==> config.mk <==
export PLATFORM = ihp-sg13g2
export DESIGN_NAME = y86_cc_unit
export DESIGN_NICKNAME = d
export VERILOG_FILES = /design/src/rtl/y86_pkg.sv /design/src/rtl/y86_cond_eval.sv /design/src/rtl/y86_cc_unit.sv
export SDC_FILE = /design/constraint.sdc
export NUM_CORES = 1
export LEC_CHECK = 0
export BUFFER_PORTS_ARGS = -buffer_cell sg13g2_buf_2
export CAP_MARGIN = 5
export CORE_MARGIN = 25
export CORE_UTILIZATION = 29
export CTS_CLUSTER_DIAMETER = 40
export DETAILED_ROUTE_END_ITERATION = 8
export PLACE_DENSITY_LB_ADDON = 0.15
export SYNTH_ARGS = -nofsm -noshare
export SYNTH_HDL_FRONTEND = slang
export SYNTH_SLANG_ARGS = --single-unit
export TNS_END_PERCENT = 30
==> constraint.sdc <==
create_clock -name clk -period 0.85 [get_ports clk]
set_input_delay 0.085 -clock clk [delete_from_list [all_inputs] [get_ports clk]]
set_output_delay 0.085 -clock clk [all_outputs]
set_load 0.01 [all_outputs]
==> src/rtl/y86_pkg.sv <==
// Shared Y86 condition-code definitions: ifun codes, CC bit positions
// and the packed {ZF,SF,OF} type used across the execute stage.
package y86_pkg;

  localparam logic [3:0] C_ALWAYS = 4'd0;
  localparam logic [3:0] C_LE     = 4'd1;
  localparam logic [3:0] C_L      = 4'd2;
  localparam logic [3:0] C_E      = 4'd3;
  localparam logic [3:0] C_NE     = 4'd4;
  localparam logic [3:0] C_GE     = 4'd5;
  localparam logic [3:0] C_G      = 4'd6;

  localparam int CC_ZF = 2;
  localparam int CC_SF = 1;
  localparam int CC_OF = 0;

  typedef logic [2:0] cc_t;

endpackage

==> src/rtl/y86_cond_eval.sv <==
// Combinational jXX/cmovXX condition evaluator.
// Maps {cc, ifun} to a condition bit and an illegal-ifun flag.
module y86_cond_eval
  import y86_pkg::*;
(
  input  cc_t        i_cc,
  input  logic [3:0] i_ifun,
  output logic       o_cnd,
  output logic       o_err
);

  logic w_zf;
  logic w_lt;

  assign w_zf = i_cc[CC_ZF];
  assign w_lt = i_cc[CC_SF] ^ i_cc[CC_OF];

  // Decode the ifun into the selected flag expression.
  always_comb begin
    o_cnd = 1'b0;
    o_err = 1'b0;
    case (i_ifun)
      C_ALWAYS: o_cnd = 1'b1;
      C_LE:     o_cnd = w_lt | w_zf;
      C_L:      o_cnd = w_lt;
      C_E:      o_cnd = w_zf;
      C_NE:     o_cnd = ~w_zf;
      C_GE:     o_cnd = ~w_lt;
      C_G:      o_cnd = ~w_lt & ~w_zf;
      default:  o_err = 1'b1;
    endcase
  end

endmodule

==> src/rtl/y86_cc_unit.sv <==
// Y86 execute-stage condition-code unit with one-deep checkpoint.
// Define CC_BYPASS_EN to let same-cycle set_cc/restore feed the evaluator.
module y86_cc_unit
  import y86_pkg::*;
#(
  parameter int  WIDTH    = 64,
  parameter cc_t CC_RESET = 3'b100
) (
  input  logic             clk,
  input  logic             rst,
  input  logic [WIDTH-1:0] alu_result,
  input  logic             alu_overflow,
  input  logic             set_cc,
  input  logic             stall,
  input  logic             checkpoint,
  input  logic             restore,
  input  logic             cnd_req,
  input  logic [3:0]       cnd_ifun,
  output logic [2:0]       cc_out,
  output logic             cnd_valid,
  output logic             cnd,
  output logic             cnd_err
);

  cc_t  r_cc;
  cc_t  r_shadow;
  cc_t  w_new;
  cc_t  w_eval_cc;
  logic w_cnd;
  logic w_err;

  assign w_new[CC_ZF] = (alu_result == '0);
  assign w_new[CC_SF] = alu_result[WIDTH-1];
  assign w_new[CC_OF] = alu_overflow;

`ifdef CC_BYPASS_EN
  // Evaluate against the value CC is about to take this edge.
  always_comb begin
    w_eval_cc = r_cc;
    if (restore)
      w_eval_cc = r_shadow;
    else if (set_cc)
      w_eval_cc = w_new;
  end
`else
  assign w_eval_cc = r_cc;
`endif

  y86_cond_eval u_eval (
    .i_cc   (w_eval_cc),
    .i_ifun (cnd_ifun),
    .o_cnd  (w_cnd),
    .o_err  (w_err)
  );

  // CC and shadow update; checkpoint+restore swaps the two.
  always_ff @(posedge clk or posedge rst) begin
    if (rst) begin
      r_cc     <= CC_RESET;
      r_shadow <= CC_RESET;
    end else if (!stall) begin
      if (restore)
        r_cc <= r_shadow;
      else if (set_cc)
        r_cc <= w_new;
      if (checkpoint)
        r_shadow <= r_cc;
    end
  end

  // Registered condition response, one cycle after the request.
  always_ff @(posedge clk or posedge rst) begin
    if (rst) begin
      cnd_valid <= 1'b0;
      cnd       <= 1'b0;
      cnd_err   <= 1'b0;
    end else if (!stall) begin
      cnd_valid <= cnd_req;
      if (cnd_req) begin
        cnd     <= w_cnd;
        cnd_err <= w_err;
      end
    end
  end

  assign cc_out = r_cc;

endmodule

Yosys cells after proc, flatten, opt, wreduce, memory -nomap -nowiden. Cells that the tools add are included. W data, S select, Z words.

Logic and storage cells: 28. Register bits after elaboration: 9. Output and inout port bits: 6. Input port bits: 76.

Reduce and logical (&&, ||, !) cells: 7. Equal/unequal tests: 6. Multiplexer cells: 4. Bitwise logic cells: 6.

Operator list (count): $logic_not A64 Y1 (1); $eq A4 B3 Y1 const B (3); $eq A4 B2 Y1 const B (2); $pmux W1 S7 (1); $reduce_or A7 Y1 (1); $mux W3 (2); $reduce_and A2 Y1 (3); $eq A4 B1 Y1 const B (1); $logic_not A4 Y1 (1); $not A1 Y1 (3); $reduce_bool A2 Y1 (1); $and A1 B1 Y1 (1); $mux W1 (1); $or A1 B1 Y1 (1); $xor A1 B1 Y1 (1).

Depth between registers and ports, before layout. Gate-level depths: netlist (run 1).

Word-level depth: 4. Gate-level depth with buffers: 5. Mapped depth without buffers: 5.

Hierarchy. From an unflattened synthesis (run 1), not the netlist that was laid out.

Cell total of the unflattened synthesis: 69. Area total of the unflattened synthesis: 1141.2 µm².

By module, submodules not included: y86_cc_unit (times used 1, area an instance 994.2 µm², cells an instance 56, sequential area each 440.9 µm²); y86_cond_eval (times used 1, area an instance 147.0 µm², cells an instance 13, sequential area each 0.0 µm²).

Least setup slack after synthesis (run 1). OpenSTA, ideal clock, no wires.

Kind: register to register. Start: register r_cc[0] (netlist: cc_out[0]). End: register cnd. Setup time: 0.124 ns. Arrival: 0.655 ns. Setup slack: 0.071 ns. Stages on the path, launching flop included: 6. Data required time: 0.726 ns. Path buffers: 0. Clock period less this slack: 0.779 ns. Cells stage by stage: dfrbpq_1 xnor2_1 or2_1 a22oi_1 nor3_1 o21ai_1.

Cells in the longest elaborated chain, start to end: 4. Elaborated cells between the ends (all ways): 5. Classes of those cells: mux: 1; bitwise: 4.

RTL lines: start, declared (RTL line y86_cc_unit.sv:25) `cc_t r_cc;`; start signal, assigned (RTL line y86_cc_unit.sv:63) `r_cc <= r_shadow;`; start signal, assigned (RTL line y86_cc_unit.sv:65) `r_cc <= w_new;`; $xor A1 B1 Y1 (*) (RTL line y86_cond_eval.sv:16) `assign w_lt = i_cc[CC_SF] ^ i_cc[CC_OF];`; $not A1 Y1 (RTL line y86_cond_eval.sv:28, y86_cond_eval.sv:29); $and A1 B1 Y1 (RTL line y86_cond_eval.sv:29) `C_G: o_cnd = ~w_lt & ~w_zf;`; $pmux W1 S7 (*) (RTL line y86_cond_eval.sv:22) `case (i_ifun)`; end signal, assigned (RTL line y86_cc_unit.sv:80) `cnd <= w_cnd;`; end, declared (RTL line y86_cc_unit.sv:21) `output logic cnd,`.

Mark *: on every way between the ends. The rest lies on a longest branch, timed or not. A chain may end at the register's enable or synchronous reset.

Final worst setup path (run 1). Ends and elaborated chain as after synthesis.

==> results by group, run 1 <==
Global route
  • Number of global-route vias before repair: 930
  • Pin count of the biggest net entering global routing: 8
  • Global-route wire length before repair: 7.07 mm
  • Initial antenna violation count: 0
  • Grt ovf: 0
  • Total GRT Usage: about 5.5%

Floorplan
  • Boundary Pins: 82
  • Die Span X: roughly 110 µm
  • Site Rows: 16
  • Starting Density: ~30%
  • Core ar.: around 0.0037 mm²
  • Chip height: ~110 µm
  • Die area: about 0.013 mm²
  • Tap cells: 0

Setup path
  • Cell Chain, Critical Path: xnor2_1 > or2_1 > a22oi_1 > nor3_2 > o21ai_1
  • Crit. End Element: flip-flop
  • Slowest stage cell, crit path: dfrbpq_2
  • Req. time, crit path: 0.89 ns
  • Beginning of the critical path: cc_out[0]
  • Critical R2R Launch: cc_out[0]
  • Reg2Reg Setup Slack: slightly above 0.05 ns
  • Reg-to-reg endpoint: cnd
  • Slowest stage delay, CP: around 0.2 ns
  • Worst Reg-to-Reg Cells: 5
  • CP arrival: 0.84 ns
  • CP max FO: 3
  • CP Class: reg2reg
  • Crit path launch type: flip-flop
  • CP endpoint: cnd

Power
  • Pwr dens: approximately 620 mW/mm²
  • VDD IR-drop max: roughly 1.1 mV
  • Total power: between 1 and 1.5 mW
  • LEAKAGE: between 100 and 150 nW

Yosys
  • Post-synthesis sequential area ratio: between 30% and 40%
  • Ys Warns: 1
  • Synth Register Bits: 9
  • Biggest area consumer among synthesized cells: dfrbpq_1
  • Cell Area, Synth: between 0.001 and 0.0015 mm²
  • Main area contributors after synthesis: dfrbpq_1 (39%), nor4_1 (11%), nor4_2 (9.7%), o21ai_1 (6.5%), mux2_1 (4.9%)
  • Top cell type's share of synthesized area: around 39%
  • Synth Net Count: between 100 and 150
  • Synthesized area per cell: 15.5 µm²
  • Synth unique cells: 20
  • Post-synthesis instance total: 72

Final layout
  • Final cell count without fillers: about 160
  • Fill count: between 200 and 250
  • Final net count: about 240
  • N_diodes: 0
  • Area grow syn2layout: 72.6%
  • Share of cells above drive strength 1: around 58%
  • Design area: 0.00193 mm²

Clock tree
  • Post-CTS Hold Fix Bufs: 0
  • Clock Path Buffers: 2
  • PostCTS Resize Cnt: 0
  • Reg clk slew, reported paths: 0.06 ns
  • Number of H-tree levels: 1
  • Clock Latency Late Sink: between 0.15 and 0.2 ns
  • Inserted Clock Buffers: 3
  • Root Driver: buf_2
  • CTS Sinks: 9
  • CTS tree: done
  • Post-CTS Setup Repair Bufs: 0

Detailed routing
  • DRT Pass-1 Iters: 2
  • WL/cell: between 30 and 40 µm
  • First DRT Iteration DRCs: 66
  • Post-DRT Antenna Nets: 0
  • Drc violations: 0
  • Via count: 802
  • Drt total wl: 4.93 mm
  • Vias/cell: 4.98

Timing
  • Fin. Hold Viols: 0
  • Worst setup margin: ~0.051 ns
  • Fmax achieved: 1250 MHz
  • RSZ-0062 raised after global routing: yes
  • Max-fanout violation count: 0
  • Fin Clk Skew: 0.00366 ns
  • Period utilization: approximately 94%
  • Relative slew slack: 92.6%
  • Slew Viols, Final: 0
  • Fin Setup TNS: 0 ns
  • Worst-margin pin slew: between 0.15 and 0.2 ns
  • Minimum clock period: around 0.8 ns
  • Final Setup Violations: 0

Placement
  • Pre-CTS setup slack: -0.0533 ns
  • Placed Cells: 157
  • Post-DP Area: approximately 0.0019 mm²
  • GPL Wtd Cong: between 0.6 and 0.7
  • IO Port Bufs: 81
  • Detail Placement HPWL: approximately 4.5 mm

Outcome
  • Status: finished, final reports clean

Flow run
  • Max_cap viols: 0

Min path
  • Hold Crit Class: in2reg
per-stage QoR:
| stage | hold slack (ns) | util, % |
|---|---|---|
| final | 0.0905 | 52.0 |
| after global routing | 0.0842 | 52.0 |
| after CTS | 0.0867 | 51.6 |
| after detailed placement | 0.254 | 50.7 |
| after global placement | 0.253 | 50.7 |
| after floorplan | 0.167 | - |
power breakdown:
part           switching (mW)  internal [mW]
combinational           0.129          0.185
sequential             0.0341          0.681
clock                  0.0914         0.0736
total                   0.254          0.940
worst min path at each step:
stage | startpoint | slack [ns] | endpoint | cells past startpoint
after detailed placement | stall | 0.25 | cc_out[0] | 2
after global placement | stall | 0.25 | cc_out[1] | 2
after global routing | stall | 0.08 | cc_out[0] | 2
final | stall | 0.09 | cc_out[0] | 2
after floorplan | stall | 0.17 | cc_out[1] | 1
after CTS | stall | 0.09 | cc_out[0] | 2
cell usage after synthesis (all sizes together):
library cell / number
a21o: 1
a21oi: 1
a22oi: 3
and2: 1
and4: 1
dfrbpq: 9
inv: 5
mux2: 3
nand2: 6
nand3: 4
nand3b: 1
nand4: 2
nor2: 1
nor2b: 4
nor3: 3
nor4: 16
o21ai: 8
or2: 2
xnor2: 1
critical path, delay by kind of cell, from the launching register on:
family	cells	cell delay, ns
flops	1	0.20
simple gates	2	0.18
compound gates	2	0.17
xor+xnor	1	0.12
cell type report:
class                   count  area (µm²)  area share (%)
repair buffers             85         764            39.5
multi-input cells          58         664            34.4
flip-flops and latches      9         445            23.0
clock buffers               3        27.2            1.41
inverters                   5        27.2            1.41
clock inverters             1        5.44           0.282
registers in the layout, summed over array words and instances (netlist names):
signal,flops
cc_out,3
cnd,1
cnd_err,1
cnd_valid,1
r_shadow,3
metal layers:
| layer | vias up | track usage, % | wire, µm |
|---|---|---|---|
| Metal1 | 463 | - | - |
| Metal2 | 337 | 10.1 | 1960 |
| Metal3 | 2 | 11.7 | 2970 |
| Metal4 | 0 | 0 | 10 |
| Metal5 | - | 0 | 0 |
placed cells by master, fill, tap and decap left out, drive strengths merged:
cell type,Yosys,routed
and4,1,1
xnor2,1,1
dfrbpq,9,9
nor4,16,16
or2,2,2
buf,0,88
and2,1,1
nand2,6,6
nand3,4,4
nor2,1,1
mux2,3,3
o21ai,8,8
nand4,2,2
nor2b,4,4
a22oi,3,3
a21oi,1,1
a21o,1,1
inv,5,6
nor3,3,3
nand3b,1,1
logic make-up (layout without fill, tap and decap cells):
family | after synthesis | count (layout) | share of synthesized area, %
XOR/XNOR | 1 | 1 | 1.30
AO/OA/AOI/OAI | 13 | 13 | 11.3
buffers and inverters | 5 | 94 | 2.43
flip-flops | 9 | 9 | 39.4
multiplexers | 3 | 3 | 4.86
AND/OR/NAND/NOR | 41 | 41 | 40.7
(Power assumes the default switching activity.)
==> run 2, diff against run 1 <==
--- a/config.mk
+++ b/config.mk
@@ -5,6 +5,7 @@
 export SDC_FILE = /design/constraint.sdc
 export NUM_CORES = 1
 export LEC_CHECK = 0
+export ABC_AREA = 1
 export BUFFER_PORTS_ARGS = -buffer_cell sg13g2_buf_2
 export CAP_MARGIN = 5
 export CORE_MARGIN = 25
@@ -14,5 +15,6 @@
 export PLACE_DENSITY_LB_ADDON = 0.15
 export SYNTH_ARGS = -nofsm -noshare
 export SYNTH_HDL_FRONTEND = slang
+export SYNTH_HIERARCHICAL = 1
 export SYNTH_SLANG_ARGS = --single-unit
 export TNS_END_PERCENT = 30
==> run 2 against run 1 <==
  * Clock skew decreased by 0.0036 ns
  * Largest cell class is now multi-input combinational cells
  * Critical endpoint unchanged
  * Sequential share of layout area decreased by 2.6 points
  * Power decreased by 3.8%
  * Final cell count increased by 31%
  * Design area increased by 12%
==> results by group, run 2 <==
Outcome
  • Status: finished, final reports clean

Setup path
  • Slowest stage cell, crit path: dfrbpq_1
  • CP arrival: 0.80 ns (-0.04 ns)
  • Buf+Inv Stages, Crit Path: 0 (unchanged)
  • CP Class: reg2reg
  • Cell Chain, Critical Path: nand2_1 > nand3_1 > nand2_1 > nand2_1 > nand2_1 > mux2_1
  • Slowest stage delay, CP: 0.24 ns (+0.04 ns)
  • Crit. End Element: flip-flop
  • CP delay by family, top: simple AND/OR/NAND/NOR gates
  • CP max FO: 5 (+2)
  • Crit path launch type: flip-flop
  • Req. time, crit path: 0.90 ns (about the same)
  • Most frequent CP cell: nand2_1

Clock tree
  • Post-CTS Setup Repair Bufs: 0 (unchanged)
  • Number of H-tree levels: 1 (unchanged)
  • Reg clk slew, reported paths: 0.05 ns (about the same)
  • Clock Latency Late Sink: 0.15 ns (about the same)
  • Clock Path Buffers: 2 (unchanged)
  • PostCTS Resize Cnt: 0 (unchanged)
  • Inserted Clock Buffers: 3 (unchanged)
  • CTS tree: done
  • Root Driver: buf_2
  • CTS Sinks: 9 (unchanged)
  • Post-CTS Hold Fix Bufs: 0 (unchanged)

Timing
  • Fin. Hold Viols: 0 (unchanged)
  • Worst setup margin: 0.0961 ns (+0.0449 ns)
  • RSZ-0062 raised after global routing: no
  • Slew Viols, Final: 0 (unchanged)
  • Period utilization: 88.7% (-5.3 points)
  • Fin Setup TNS: 0 ns (unchanged)
  • Fmax achieved: 1330 MHz (+6.0%)
  • Relative slew slack: 90.3% (-2.3 points)
  • Fin Clk Skew: 0.0000813 ns (-0.00358 ns)
  • Final hold slack: 0.139 ns (+0.0481 ns)
  • Final Setup Violations: 0 (unchanged)
  • Worst-margin pin slew: 0.243 ns (+0.0570 ns)
  • Max-fanout violation count: 0 (unchanged)
  • Minimum clock period: 0.754 ns (-0.0449 ns)

Yosys
  • Cell Area, Synth: 0.00138 mm² (+23%)
  • Top cell type's share of synthesized area: 32.1% (-7.3 points)
  • Synth cell count leaders: nor2_1 (34), nand2_1 (28), inv_1 (12)
  • Post-synthesis instance total: 124 (+72%)
  • Most numerous cell in the Yosys netlist: nor2_1
  • Synth Register Bits: 9 (unchanged)
  • Synth Net Count: 200 (+35%)
  • Synth Flop Type: dfrbpq_1
  • Synthesized area per cell: 11.1 µm² (-29%)
  • Post-synthesis sequential area ratio: 32.1% (-7.3 points)
  • Ys Warns: 4 (+3)
  • Synth unique cells: 16 (-20%)
  • Biggest area consumer among synthesized cells: dfrbpq_1
  • Main area contributors after synthesis: dfrbpq_1 (32%), nor2_1 (18%), nand2_1 (15%), nor2_2 (6.3%), o21ai_1 (5.9%)

Global route
  • Metal4 Usage GRT: 0% (unchanged)
  • GR Util Metal2: 13.4% (+3.3 points)
  • Pin count of the biggest net entering global routing: 8 (unchanged)
  • Grt ovf: 0 (unchanged)
  • Top Usage Layer GRT: Metal2
  • Number of global-route vias before repair: 969 (+4.2%)
  • Initial antenna violation count: 0 (unchanged)
  • Metal3 Use GR: 6.10% (-5.6 points)
  • Global-route wire length before repair: 7.03 mm (-0.61%)
  • Total GRT Usage: 4.66% (-0.89 points)

Final layout
  • N_diodes: 0 (unchanged)
  • Final net count: 288 (+21%)
  • Fill count: 286 (+23%)
  • Area grow syn2layout: 57.0%
  • Most common cell after layout, fill and taps aside: buf_2
  • Most frequent cells in the layout: buf_2 (85), nor2_1 (34), nand2_1 (28), inv_1 (13)
  • Design area: 0.00216 mm² (+12%)
  • Post-layout util: 49.3% (-2.7 points)
  • Share of cells above drive strength 1: 47.4% (-10 points)

Power
  • VDD IR-drop max: 2.93 mV (+170%)
  • Switching share of power: 21.7% (+0.36 points)
  • Clock power share: 14.3% (+0.5 points)
  • Combinational Power Share: 26.7% (+0.4 points)
  • Pwr dens: 532 mW/mm² (-14%)
  • Net Switching: 249 µW (-2.2%)
  • LEAKAGE: 148 nW (+23%)
  • P_int: 900 µW (-4.3%)
  • Sequential share of power: 59.0% (-0.9 points)

Floorplan
  • Tap cells: 0 (unchanged)
  • Core ar.: 0.00438 mm² (+18%)
  • Die Span X: 119 µm (+6.0%)
  • Die area: 0.0141 mm² (+12%)
  • Starting Density: 31.4% (+1.3 points)
  • Chip height: 119 µm (+6.0%)
  • Site Rows: 17 (+1)
  • Boundary Pins: 82 (unchanged)

Placement
  • GPL Wtd Cong: 0.585 (-13%)
  • Pre-CTS setup slack: 0.105 ns (+0.158 ns)
  • IO Port Bufs: 81 (unchanged)
  • Post-DP Area: 0.00213 mm² (+13%)
  • Detail Placement HPWL: 4.59 mm (+2.1%)

Detailed routing
  • Vias/cell: 4.42 (-11%)
  • Via count: 933 (+16%)
  • WL/cell: 23.0 µm (-25%)
  • Drc violations: 0 (unchanged)
  • DRT Pass-1 Iters: 4 (+2)
  • Post-DRT Antenna Nets: 0 (unchanged)
  • Drt total wl: 4.86 mm (-1.5%)
  • First DRT Iteration DRCs: 27 (-59%)

Flow run
  • Max_cap viols: 0 (unchanged)

Min path
  • Hold Crit Class: in2reg
[run 2: kinds of logic (layout without fill, tap and decap cells)]
logic type      Yosys count  in the layout  synth area share, %
simple gates             88             88                 52.1
buf+inv                  13            100                 5.28
mux                       2              2                 2.64
compound gates           12             12                 7.92
flops                     9              9                 32.1
[run 2: power groups by stage]
stage	Clock [mW]	Combinational (mW)	Sequential, mW
after floorplan	0	0.122	0.688
after global placement	0	0.299	0.685
after detailed placement	0	0.310	0.686
after CTS	0.170	0.310	0.679
after global routing	0.193	0.342	0.683
final	0.164	0.307	0.678
[run 2: metrics by stage]
| step | power, mW | cells |
|---|---|---|
| after floorplan | 0.810 | 124 |
| after global placement | 0.984 | 207 |
| after detailed placement | 0.996 | 207 |
| after CTS | 1.16 | 211 |
| after global routing | 1.22 | 211 |
| final | 1.15 | 211 |
[run 2: worst paths after layout]
| kind | slack, ns | depth (start not counted) | startpoint | endpoint |
|---|---|---|---|---|
| worst max-delay path | 0.1 | 6 | cc_out[0] | cnd |
| worst min-delay path | 0.14 | 3 | cnd_req | cnd_valid |
| worst max register to register | 0.1 | 6 | cc_out[0] | cnd |
| worst min register to register | 0.30 | 2 | cnd_valid | cnd_valid |
| max in group asynchronous | 0.51 | 3 | rst | cnd_err |
| min in group asynchronous | 0.16 | 2 | rst | r_shadow[0] |
[run 2: layout make-up]
cell class / count / area [µm²] / share of cell area [%]
multi-input cells: 102 / 862 / 39.9
repair buffers: 83 / 751 / 34.8
flip-flops and latches: 9 / 441 / 20.4
inverters: 13 / 72.6 / 3.36
clock buffers: 3 / 27.2 / 1.26
clock inverters: 1 / 5.44 / 0.252
[run 2: layer usage]
| metal | vias up | routed length, µm |
|---|---|---|
| Metal5 | - | 0 |
| Metal4 | 0 | 21 |
| Metal3 | 6 | 1690 |
| Metal2 | 366 | 3150 |
| Metal1 | 561 | - |
[run 2: tightest hold or removal path, stage by stage]
cell	delay [ns]
buf_2	0.06
nand2_1	0.07
o21ai_1	0.05
==> run 3, diff against run 2 <==
--- a/config.mk
+++ b/config.mk
@@ -6,12 +6,12 @@
 export NUM_CORES = 1
 export LEC_CHECK = 0
 export ABC_AREA = 1
-export BUFFER_PORTS_ARGS = -buffer_cell sg13g2_buf_2
 export CAP_MARGIN = 5
 export CORE_MARGIN = 25
 export CORE_UTILIZATION = 29
 export CTS_CLUSTER_DIAMETER = 40
 export DETAILED_ROUTE_END_ITERATION = 8
+export DONT_BUFFER_PORTS = 1
 export PLACE_DENSITY_LB_ADDON = 0.15
 export SYNTH_ARGS = -nofsm -noshare
 export SYNTH_HDL_FRONTEND = slang
==> run 3 against run 2 <==
  * Power shrank 12%
  * Critical path type unchanged
  * Clock power barely moved
  * Critical endpoint unchanged
  * Design area fell by 33%
==> results by group, run 3 (synthesized netlist as in run 2, its figures left out) <==
Floorplan
  • Die area: 0.0141 mm² (unchanged)
  • Boundary Pins: 82 (unchanged)
  • Starting Density: 31.4% (unchanged)
  • Die Span X: 119 µm (unchanged)
  • Site Rows: 17 (unchanged)
  • Chip height: 119 µm (unchanged)
  • Tap cells: 0 (unchanged)
  • Core ar.: 0.00438 mm² (unchanged)

Power
  • Pwr dens: 700 mW/mm² (+32%)
  • Sequential share of power: 67.8% (+8.8 points)
  • VDD IR-drop max: 5.47 mV (+87%)
  • Switching share of power: 20.7% (-0.97 points)
  • Combinational Power Share: 15.9% (-11 points)
  • Net Switching: 208 µW (-16%)
  • LEAKAGE: 184 nW (+24%)
  • P_int: 797 µW (-11%)
  • Clock power share: 16.3% (+2.0 points)

Final layout
  • Area grow syn2layout: 4.49%
  • Share of cells above drive strength 1: 13.6% (-34 points)
  • Final net count: 209 (-27%)
  • N_diodes: 0 (unchanged)
  • Design area: 0.00144 mm² (-33%)
  • Most common cell after layout, fill and taps aside: nor2_1
  • Final cell count without fillers: 132 (-37%)
  • Most frequent cells in the layout: nor2_1 (34), nand2_1 (28), inv_1 (13), o21ai_1 (9), dfrbpq_1 (9)

Clock tree
  • CTS tree: done
  • Post-CTS Setup Repair Bufs: 0 (unchanged)
  • Post-CTS Hold Fix Bufs: 0 (unchanged)
  • Clock Path Buffers: 2 (unchanged)
  • Root Driver: buf_2
  • PostCTS Resize Cnt: 0 (unchanged)
  • CTS Sinks: 9 (unchanged)
  • Inserted Clock Buffers: 3 (unchanged)
  • Number of H-tree levels: 1 (unchanged)
  • Reg clk slew, reported paths: 0.06 ns (about the same)
  • Clock Latency Late Sink: 0.15 ns (about the same)

Detailed routing
  • Max Used Layer: Metal3
  • Drt total wl: 3.91 mm (-20%)
  • Drc violations: 0 (unchanged)
  • Metal3 WL: 1.57 mm (-7.2%)
  • Wire length on Metal2: 2.33 mm (-26%)
  • WL/cell: 29.6 µm (+28%)
  • Via count: 688 (-26%)
  • Metal4 Routed Length: 0 µm (-100%)
  • Vias/cell: 5.21 (+18%)
  • DRT Pass-1 Iters: 2 (-2)
  • Post-DRT Antenna Nets: 0 (unchanged)
  • First DRT Iteration DRCs: 10 (-63%)

Timing
  • Max-fanout violation count: 0 (unchanged)
  • Fin Setup TNS: 0 ns (unchanged)
  • Slew Viols, Final: 0 (unchanged)
  • Final hold slack: 0.0838 ns (-0.0549 ns)
  • Final Setup Violations: 0 (unchanged)
  • Relative slew slack: 90.0% (-0.31 points)
  • Fin Clk Skew: 0.000862 ns (+0.000781 ns)
  • Period utilization: 85.5% (-3.2 points)
  • Minimum clock period: 0.727 ns (-0.0272 ns)
  • Fmax achieved: 1380 MHz (+3.7%)
  • RSZ-0062 raised after global routing: no
  • Worst-margin pin slew: 0.250 ns (+0.00778 ns)
  • Fin. Hold Viols: 0 (unchanged)

Global route
  • Grt ovf: 0 (unchanged)
  • Number of global-route vias before repair: 732 (-24%)
  • Global-route wire length before repair: 5.34 mm (-24%)
  • Total GRT Usage: 3.65% (-1.0 points)
  • Pin count of the biggest net entering global routing: 9 (+1)
  • Initial antenna violation count: 0 (unchanged)

Placement
  • Placed Cells: 128 (-38%)
  • IO Port Bufs: 0 (-100%)
  • Detail Placement HPWL: 3.70 mm (-19%)
  • Post-DP Area: 0.00140 mm² (-34%)
  • GPL Wtd Cong: 0.594 (+1.5%)

Setup path
  • Worst Reg-to-Reg Cells: 7 (+1)
  • Crit. End Element: flip-flop
  • CP max FO: 4 (-1)
  • CP Class: reg2reg
  • Critical R2R Launch: cc_out[2]
  • CP endpoint: cnd
  • Crit path launch type: flip-flop
  • Reg-to-reg endpoint: cnd
  • Beginning of the critical path: cc_out[2]
  • CP arrival: 0.77 ns (-0.03 ns)
  • Reg2Reg Setup Slack: 0.12 ns (+0.03 ns)
  • Req. time, crit path: 0.90 ns (about the same)

Outcome
  • Status: finished, final reports clean

Min path
  • HP Start: restore
  • Cells on Worst Hold Path: 3 (unchanged)
  • Hold Crit Class: in2reg

Flow run
  • Max_cap viols: 0 (unchanged)
## run 3: cell count changes in the layout (fill, tap and decap cells not counted), sizes merged
cell  before  now
buf       86    7
## run 3: worst min-delay path by stage
stage                endpoint  slack (ns)
CTS                 cc_out[0]        0.08
detailed placement  cc_out[2]        0.25
global placement    cc_out[0]        0.25
floorplan           cnd_valid        0.22
finish              cc_out[2]        0.08
global route        cc_out[0]        0.08
## run 3: final cells by class
| cell class | instances | area, µm² |
|---|---|---|
| Sequential cell | 9 | 441 |
| Clock inverter | 1 | 5.44 |
| Clock buffer | 3 | 27.2 |
| Timing Repair Buffer | 4 | 29.0 |
| Inverter | 13 | 72.6 |
| Fill cell | 313 | 2940 |
| Multi-Input combinational cell | 102 | 862 |
## run 3: through the flow
stage	setup slack, ns	util, %	total power, mW
floorplan	0.151	-	0.810
global placement	0.154	32.1	0.851
detailed placement	0.135	32.1	0.854
CTS	0.121	32.8	1.02
global route	0.0571	32.8	1.06
finish	0.123	32.8	1.01
## run 3: worst max-delay path, cell delays in order (launching register included)
cell	delay (ns)
dfrbpq_1	0.19
inv_1	0.07
inv_1	0.04
o21ai_1	0.08
nor2_1	0.05
nand2_1	0.03
nand2_1	0.05
mux2_1	0.11
## run 3: power by group through the flow
stage | clock [mW] | combinational, mW | sequential [mW]
6_report | 0.164 | 0.160 | 0.682
2_1_floorplan | 0 | 0.122 | 0.688
4_1_cts | 0.174 | 0.163 | 0.683
5_1_grt | 0.192 | 0.184 | 0.688
3_3_place_gp | 0 | 0.160 | 0.691
3_5_place_dp | 0 | 0.162 | 0.692
## run 3: routing by layer
layer	global-route usage (%)	vias up
Metal1	-	404
Metal2	9.50	284
Metal3	5.56	0
Metal4	0	0
Metal5	0	-
